`src/rtl/axi4_lite_pkg.sv`:
```
// Shared AXI4-Lite constants and a byte-strobe merge helper used by the
// AXI4-Lite slaves in this block.
package axi4_lite_pkg;

    localparam int AXIL_DATA_WIDTH = 32;
    localparam int AXIL_STRB_WIDTH = 4;

    localparam logic [1:0] RESP_OKAY   = 2'b00;
    localparam logic [1:0] RESP_SLVERR = 2'b10;

    // Merge new data into the old word, one byte lane per strobe bit.
    function automatic logic [AXIL_DATA_WIDTH-1:0] apply_strb(
        input logic [AXIL_DATA_WIDTH-1:0] cur,
        input logic [AXIL_DATA_WIDTH-1:0] nxt,
        input logic [AXIL_STRB_WIDTH-1:0] strb
    );
        logic [AXIL_DATA_WIDTH-1:0] res;
        res = cur;
        for (int k = 0; k < AXIL_STRB_WIDTH; k++) begin
            if (strb[k]) begin
                res[8*k +: 8] = nxt[8*k +: 8];
            end
        end
        return res;
    endfunction

endpackage

```
`src/rtl/axi4_lite_write_join.sv`:
```
// Joins the independent AW and W channels of an AXI4-Lite slave into a single
// write command. Each channel has a one-entry hold; the command is offered
// once both holds are full and retires on cmd_valid && cmd_ready.
module axi4_lite_write_join
    import axi4_lite_pkg::*;
#(
    parameter int ADDR_WIDTH = 4
) (
    input  logic                       clk,
    input  logic                       rst,
    input  logic [ADDR_WIDTH-1:0]      awaddr,
    input  logic                       awvalid,
    output logic                       awready,
    input  logic [AXIL_DATA_WIDTH-1:0] wdata,
    input  logic [AXIL_STRB_WIDTH-1:0] wstrb,
    input  logic                       wvalid,
    output logic                       wready,
    output logic [ADDR_WIDTH-1:0]      cmd_addr,
    output logic [AXIL_DATA_WIDTH-1:0] cmd_data,
    output logic [AXIL_STRB_WIDTH-1:0] cmd_strb,
    output logic                       cmd_valid,
    input  logic                       cmd_ready
);

    logic alive;
    logic aw_full;
    logic w_full;

    // Readies stay low through reset and come up one edge after release.
    assign awready   = alive && !aw_full;
    assign wready    = alive && !w_full;
    assign cmd_valid = aw_full && w_full;

    // Hold registers: a handshake fills a hold, a command retirement empties both.
    // A full hold drops its ready, so fill and retire never hit the same hold.
    always_ff @(posedge clk or negedge rst) begin
        if (!rst) begin
            alive    <= 1'b0;
            aw_full  <= 1'b0;
            w_full   <= 1'b0;
            cmd_addr <= '0;
            cmd_data <= '0;
            cmd_strb <= '0;
        end else begin
            alive <= 1'b1;
            if (cmd_valid && cmd_ready) begin
                aw_full <= 1'b0;
                w_full  <= 1'b0;
            end
            if (awvalid && awready) begin
                aw_full  <= 1'b1;
                cmd_addr <= awaddr;
            end
            if (wvalid && wready) begin
                w_full   <= 1'b1;
                cmd_data <= wdata;
                cmd_strb <= wstrb;
            end
        end
    end

endmodule

```
`src/rtl/axi4_lite_regbank.sv`:
```
// Parametrised AXI4-Lite register bank: NUM_REGS 32-bit registers, each either
// bus-writable or a read-only view of reg_in. Unmapped and read-only writes
// answer SLVERR. Read and write paths are independent.
module axi4_lite_regbank
    import axi4_lite_pkg::*;
#(
    parameter int                       NUM_REGS    = 4,
    parameter int                       ADDR_WIDTH  = 4,
    parameter logic [NUM_REGS-1:0]      RO_MASK     = '0,
    parameter logic [NUM_REGS*32-1:0]   RESET_VALUE = '0
) (
    input  logic                     clk,
    input  logic                     rst,
    input  logic [ADDR_WIDTH-1:0]    awaddr,
    input  logic [2:0]               awprot,
    input  logic                     awvalid,
    output logic                     awready,
    input  logic [31:0]              wdata,
    input  logic [3:0]               wstrb,
    input  logic                     wvalid,
    output logic                     wready,
    output logic [1:0]               bresp,
    output logic                     bvalid,
    input  logic                     bready,
    input  logic [ADDR_WIDTH-1:0]    araddr,
    input  logic [2:0]               arprot,
    input  logic                     arvalid,
    output logic                     arready,
    output logic [31:0]              rdata,
    output logic [1:0]               rresp,
    output logic                     rvalid,
    input  logic                     rready,
    output logic [NUM_REGS*32-1:0]   reg_out,
    input  logic [NUM_REGS*32-1:0]   reg_in,
    output logic [NUM_REGS-1:0]      wr_pulse,
    output logic [NUM_REGS-1:0]      rd_pulse
);

    logic [31:0]           regs [NUM_REGS];
    logic [ADDR_WIDTH-1:0] cmd_addr;
    logic [31:0]           cmd_data;
    logic [3:0]            cmd_strb;
    logic                  cmd_valid;
    logic                  cmd_ready;
    logic                  commit;
    logic [31:0]           w_idx;
    logic [31:0]           r_idx;
    logic [NUM_REGS-1:0]   wr_hit;
    logic [NUM_REGS-1:0]   rd_hit;
    logic                  wr_ok;
    logic                  rd_ok;
    logic [31:0]           rd_word;
    logic                  rd_alive;
    logic                  unused_ok;

    // Protection bits and the byte offset within a word carry no meaning here.
    assign unused_ok = ^{awprot, arprot, cmd_addr[1:0], araddr[1:0]};

    axi4_lite_write_join #(
        .ADDR_WIDTH (ADDR_WIDTH)
    ) u_write_join (
        .clk       (clk),
        .rst       (rst),
        .awaddr    (awaddr),
        .awvalid   (awvalid),
        .awready   (awready),
        .wdata     (wdata),
        .wstrb     (wstrb),
        .wvalid    (wvalid),
        .wready    (wready),
        .cmd_addr  (cmd_addr),
        .cmd_data  (cmd_data),
        .cmd_strb  (cmd_strb),
        .cmd_valid (cmd_valid),
        .cmd_ready (cmd_ready)
    );

    // A commit needs a free B slot: either empty or draining this edge.
    assign cmd_ready = !bvalid || bready;
    assign commit    = cmd_valid && cmd_ready;
    assign w_idx     = 32'(cmd_addr[ADDR_WIDTH-1:2]);
    assign r_idx     = 32'(araddr[ADDR_WIDTH-1:2]);
    assign arready   = rd_alive && (!rvalid || rready);

    // Address decode for both paths; an index with no hit is out of range.
    always_comb begin
        wr_hit  = '0;
        rd_hit  = '0;
        rd_word = '0;
        for (int i = 0; i < NUM_REGS; i++) begin
            if (w_idx == i && !RO_MASK[i]) begin
                wr_hit[i] = 1'b1;
            end
            if (r_idx == i) begin
                rd_hit[i] = 1'b1;
                rd_word   = RO_MASK[i] ? reg_in[32*i +: 32] : regs[i];
            end
        end
        wr_ok = |wr_hit;
        rd_ok = |rd_hit;
    end

    // Export RW register values; read-only slots present zero.
    always_comb begin
        reg_out = '0;
        for (int i = 0; i < NUM_REGS; i++) begin
            if (!RO_MASK[i]) begin
                reg_out[32*i +: 32] = regs[i];
            end
        end
    end

    // Register array: strobed byte update on an OKAY commit.
    always_ff @(posedge clk or negedge rst) begin
        if (!rst) begin
            for (int i = 0; i < NUM_REGS; i++) begin
                regs[i] <= RESET_VALUE[32*i +: 32];
            end
        end else if (commit) begin
            for (int i = 0; i < NUM_REGS; i++) begin
                if (wr_hit[i]) begin
                    regs[i] <= apply_strb(regs[i], cmd_data, cmd_strb);
                end
            end
        end
    end

    // Write response and write pulse; a commit while draining reloads bvalid.
    always_ff @(posedge clk or negedge rst) begin
        if (!rst) begin
            bvalid   <= 1'b0;
            bresp    <= RESP_OKAY;
            wr_pulse <= '0;
        end else begin
            wr_pulse <= '0;
            if (commit) begin
                bvalid <= 1'b1;
                bresp  <= wr_ok ? RESP_OKAY : RESP_SLVERR;
                if (wr_ok) begin
                    wr_pulse <= wr_hit;
                end
            end else if (bready) begin
                bvalid <= 1'b0;
            end
        end
    end

    // Read response: data captured at the AR handshake, pulse on the first rvalid cycle.
    always_ff @(posedge clk or negedge rst) begin
        if (!rst) begin
            rd_alive <= 1'b0;
            rvalid   <= 1'b0;
            rdata    <= '0;
            rresp    <= RESP_OKAY;
            rd_pulse <= '0;
        end else begin
            rd_alive <= 1'b1;
            rd_pulse <= '0;
            if (arvalid && arready) begin
                rvalid   <= 1'b1;
                rdata    <= rd_ok ? rd_word : 32'h0;
                rresp    <= rd_ok ? RESP_OKAY : RESP_SLVERR;
                rd_pulse <= rd_hit;
            end else if (rready) begin
                rvalid <= 1'b0;
            end
        end
    end

endmodule

```
`config.mk`:
```
export PLATFORM = asap7
export DESIGN_NAME = axi4_lite_regbank
export DESIGN_NICKNAME = d
export VERILOG_FILES = /design/src/rtl/axi4_lite_pkg.sv /design/src/rtl/axi4_lite_write_join.sv /design/src/rtl/axi4_lite_regbank.sv
export SDC_FILE = /design/constraint.sdc
export NUM_CORES = 1
export LEC_CHECK = 0
export BUFFER_PORTS_ARGS = -buffer_cell BUFx3_ASAP7_75t_R
export CAP_MARGIN = 5
export CORE_ASPECT_RATIO = 1.2
export CORE_UTILIZATION = 47
export CORNER = WC
export DETAILED_ROUTE_END_ITERATION = 8
export PLACE_DENSITY = 0.77
export RECOVER_POWER = 25
export REMOVE_ABC_BUFFERS = 1
export SYNTH_ARGS = -nofsm -noshare
export SYNTH_HDL_FRONTEND = slang
export SYNTH_HIERARCHICAL = 1
export SYNTH_MINIMUM_KEEP_SIZE = 0
export SYNTH_SLANG_ARGS = --single-unit
export TNS_END_PERCENT = 30
```
`constraint.sdc`:
```
# times in ps, capacitances in fF
create_clock -name clk -period 460 [get_ports clk]
set_clock_uncertainty 20 [all_clocks]
set_input_delay 23 -clock clk [delete_from_list [all_inputs] [get_ports clk]]
set_output_delay 23 -clock clk [all_outputs]
set_load 1 [all_outputs]
```
* Yosys cells after proc, flatten, opt, wreduce, memory -nomap -nowiden
Cells that the tools add are included.
** Storage, ports and cells
- Bits in registers :: 217
** Cells by class
- Reductions and logical operators :: 38
- Equality and inequality tests :: 6
- Mux-type cells :: 25
** Operator list (number)
- 32-bit two-way mux :: 5
- 32-bit zero test :: 2
- 3-bit AND reduction :: 16
- 1-bit two-way mux :: 15
- 4-bit two-way mux :: 3
- 2-bit == test, second input constant :: 4
- 1-bit logical AND :: 8
- 2-bit nonzero test :: 4
- 4-bit OR reduction :: 2
- 2-bit by 1-bit == test with 1-bit output, second input constant :: 2
- 1-bit zero test :: 4
- 2-bit two-way mux :: 2
- 1-bit logical OR :: 2

* Depth between registers and ports, before layout
- Depth after elaboration :: 6
- Mapped depth :: 9
- Gate-level depth less buffers :: 5

* Hierarchy
Netlist, hierarchy kept.
** By module, submodules not included
- axi4_lite_regbank :: times used 1, cells an instance 904, area each 126.452 µm², seq. area each 64.823 µm²
- axi4_lite_write_join :: times used 1, cells an instance 197, area each 29.277 µm², seq. area each 16.300 µm²

* Worst setup path before layout
No wires, ideal clock.
- Path kind :: register to register
- Start :: reg u_write_join.w_full
- End :: reg regs, in the netlist reg_out[30]
- Data arrival time :: 435.2 ps
- Stages on the path, launching flop included :: 10
- Slack :: -29.4 ps
- Data required time :: 405.9 ps
- Period minus slack after synthesis :: 489.4 ps
- Setup time :: 34.1 ps
- Path through :: DFFASRHQNx1 BUFx2 NOR2x1 BUFx6f INVx3 OR5x2 BUFx3 BUFx4f NAND2x1 OA21x2
** On the way
- Word-level cells in the longest chain between the ends :: 3
** Ends and longest elaborated chain
- start, declared :: line axi4_lite_write_join.sv:27 : logic w_full;
- start signal, assigned :: line axi4_lite_write_join.sv:40 : w_full <= 1'b0;
- start signal, assigned :: line axi4_lite_write_join.sv:48 : w_full <= 1'b0;
- start signal, assigned :: line axi4_lite_write_join.sv:55 : w_full <= 1'b1;
- 1-bit logical AND :: line axi4_lite_write_join.sv:32 : assign cmd_valid = aw_full && w_full;
- net cmd_valid :: line axi4_lite_regbank.sv:43 : logic cmd_valid;
- 1-bit logical AND :: line axi4_lite_regbank.sv:80 : assign commit = cmd_valid && cmd_ready;
- 3-bit AND reduction (no line)
- end signal, assigned by index :: line axi4_lite_regbank.sv:117 : regs[i] <= RESET_VALUE[32*i +: 32];
- end signal, assigned by index :: line axi4_lite_regbank.sv:122 : regs[i] <= apply_strb(regs[i], cmd_data, cmd_strb);
- end, declared :: line axi4_lite_regbank.sv:39 : logic [31:0] regs [NUM_REGS];
The timed path passes the listed nets, and every way through them passes these cells.
A chain may end at the register's enable or synchronous reset.

* Final worst setup path
- Start :: reg u_write_join.w_full
- End :: reg regs, in the netlist reg_out[51]
Same word-level chain as after synthesis.

==> impl_metrics.json <==
{
  "die_h_um": 21.86,
  "power_frac_clock_pct": 17.3,
  "required_ps": 546,
  "drt-pass1-iter-count": 4,
  "initial_utilization_pct": 47.44,
  "clk_latency_ps": 143,
  "p_int_w": 0.001508,
  "hold_class": "in2reg",
  "r2r_end": "reg_out[51]",
  "worst-setup-path-type": "reg2reg",
  "overflow": 0,
  "n_antenna_cell": 0,
  "cp_num_cells": 5,
  "maxSlewViolCount": 74,
  "grt_pass1_vias": 11110,
  "r2r_slack_ps": 10,
  "relSlewSlack_pct": -58.26,
  "clkTransAtPathRegs_ps": 24,
  "route.m3.wl_mm": 1.867,
  "cts_root_buf": "BUFx4",
  "finalPower_w": 0.002221,
  "maxCapViolations": 0,
  "dp_hpwl_mm": 2.369,
  "hp-start": "wdata[24]",
  "fin_setup_tns_ps": 0,
  "fillCellCount": 1642,
  "die_w_um": 18.55,
  "worstRegToRegCells": 5,
  "period_needed_ps": 449.8,
  "drtIter0Drc": 233,
  "vias": 12090,
  "hold_viol": 0,
  "leakage_nw": 1979,
  "grt_pass1_wl_mm": 5.674,
  "routedWlPerCell_um": 1.966,
  "crit_chain": "NOR2x1 > NAND2x1 > OR4x2 > NAND2x1 > OA21x2",
  "core-area_sq_um": 325.7,
  "rr_startpoint": "u_write_join/w_full",
  "post-place-ws_ps": 25.07,
  "synth_area_sq_um": 154.5,
  "p_sw_w": 0.0007113,
  "critPathMostFrequentCell": "NAND2x1",
  "setup_slack_ps": 10.16,
  "crit_start": "u_write_join/w_full",
  "critPathBufInv": 0,
  "wl_m4_um": 416,
  "crit_fanout": 16,
  "sequentialPowerShare_pct": 38.3,
  "final_layout_size_suffix_gt1_share_pct": 42.60,
  "clkSinkCount": 212,
  "port_buffers": 219,
  "cts_tree": "done",
  "grtUsageTotal_pct": 10.70,
  "crit_arrival_ps": 536,
  "switching_share_pct": 32.02,
  "period_share_pct": 97.79,
  "syn_inst": 1093,
  "combPwrFrac_pct": 44.3,
  "tightest_slew_ps": 506.4,
  "drt.antenna.violating_nets": 0,
  "dieArea_sq_um": 405.5,
  "area_growth_pct": 31.34,
  "viasPerCell": 6.491,
  "ios": 362,
  "maxClockFrequency_ghz": 2.223,
  "critPathCaptureType": "flip-flop",
  "nets": 1882,
  "htree_levels": 1,
  "setup_violations": 0,
  "wl_m2_mm": 1.259,
  "peakVddDrop_mv": 5.351,
  "numCtsBuffers": 26,
  "cp_top_family": "simple AND/OR/NAND/NOR gates",
  "violations": "max-slew violations",
  "place.gp.congestion": 0.5566,
  "totalWireLength_mm": 3.661,
  "grt_max_degree": 74,
  "synth.avg_cell_area_sq_um": 0.1414,
  "drc": 0,
  "clock_path_buffers": 3,
  "critPathSlowestCell": "OR4x2",
  "rsz0062_at_grt": "no",
  "yosys_warnings": 33,
  "worstSetupEndpoint": "reg_out[51]",
  "row_count": 73,
  "status": "finished, violations left",
  "cpPeakStageDelay_ps": 119,
  "power_density_mw_per_mm2": 10950,
  "worst_setup_path_start_kind": "flip-flop"
}
registers in the layout, summed over array words and instances (netlist names):
signal,count
bvalid,1
rd_alive,1
rd_pulse,4
rdata,32
reg_out,128
rvalid,1
u_write_join/alive,1
u_write_join/aw_full,1
u_write_join/cmd_addr,2
u_write_join/cmd_data,32
u_write_join/cmd_strb,4
u_write_join/w_full,1
wr_pulse,4
worst min-delay path, delay by kind of cell:
kind / cells / cell delay, ps
AOI/OAI and AO/OA: 1 / 25
buffers and inverters: 5 / 126
and+or+nand+nor: 1 / 24
power groups by stage:
stage | sequential, W | combinational [W] | clock (W)
2_1_floorplan | 0.000847 | 0.000583 | 0
3_3_place_gp | 0.000856 | 0.000907 | 0
3_5_place_dp | 0.000858 | 0.000917 | 0
4_1_cts | 0.000850 | 0.000986 | 0.000388
5_1_grt | 0.000863 | 0.00104 | 0.000404
6_report | 0.000852 | 0.000985 | 0.000385
metrics by stage:
| stage | area, sq um | hold slack [ps] | util, % | std cells |
|---|---|---|---|---|
| after floorplan | 154.8 | -25.25 | - | 1224 |
| after global placement | 181.9 | 24.64 | 55.86 | 1628 |
| after detailed placement | 181.9 | 26.66 | 55.86 | 1628 |
| after CTS | 203.0 | 3.616 | 62.32 | 1861 |
| after global routing | 202.9 | 0.5157 | 62.31 | 1862 |
| final | 202.9 | 12.37 | 62.31 | 1862 |
worst min-delay path by stage:
stage	to	slack, ps	cells after the start
4_1_cts	u_write_join/cmd_data[24]	4	7
5_1_grt	u_write_join/cmd_data[24]	0.5	7
6_report	u_write_join/cmd_data[24]	12	7
3_5_place_dp	reg_out[109]	27	1
2_1_floorplan	bvalid	-25	0
3_3_place_gp	reg_out[13]	25	1
layout by cell type (no fill, tap or decap), types with 41 or more instances in the layout:
master,n
INVx1,221
TIEHIx1,214
NAND2x1,161
AO21x1,41
AND4x1,42
BUFx3,229
BUFx2,211
DFFASRHQNx1,212
OA211x2,64
OA21x2,131
per-layer routing:
metal,global-route usage (%),share of wire (%)
M7,0,0
M6,0,0
M5,2.426,3.2
M4,2.474,11
M3,23.20,51
M2,24.04,34
cell type report:
cell class	instances	area, sq um	share of cell area [%]
inverter	225	9.929	4.893
timing repair buffer	445	36.46	17.97
clock inverter	1	0.1021	0.05029
tie	218	9.535	4.699
tap	146	4.257	2.098
sequential	212	80.37	39.60
clock buffer	46	7.232	3.564
multi-input combinational	569	55.04	27.12
what timing repair did:
action | CTS | global route
pin swaps | 0 | 2
hold buffers | 185 | 0
endpoints found under the hold margin | 314 | 0
endpoints found under the setup margin | 2 | 7
setup buffers | 1 | 1
(Power assumes the default switching activity.)
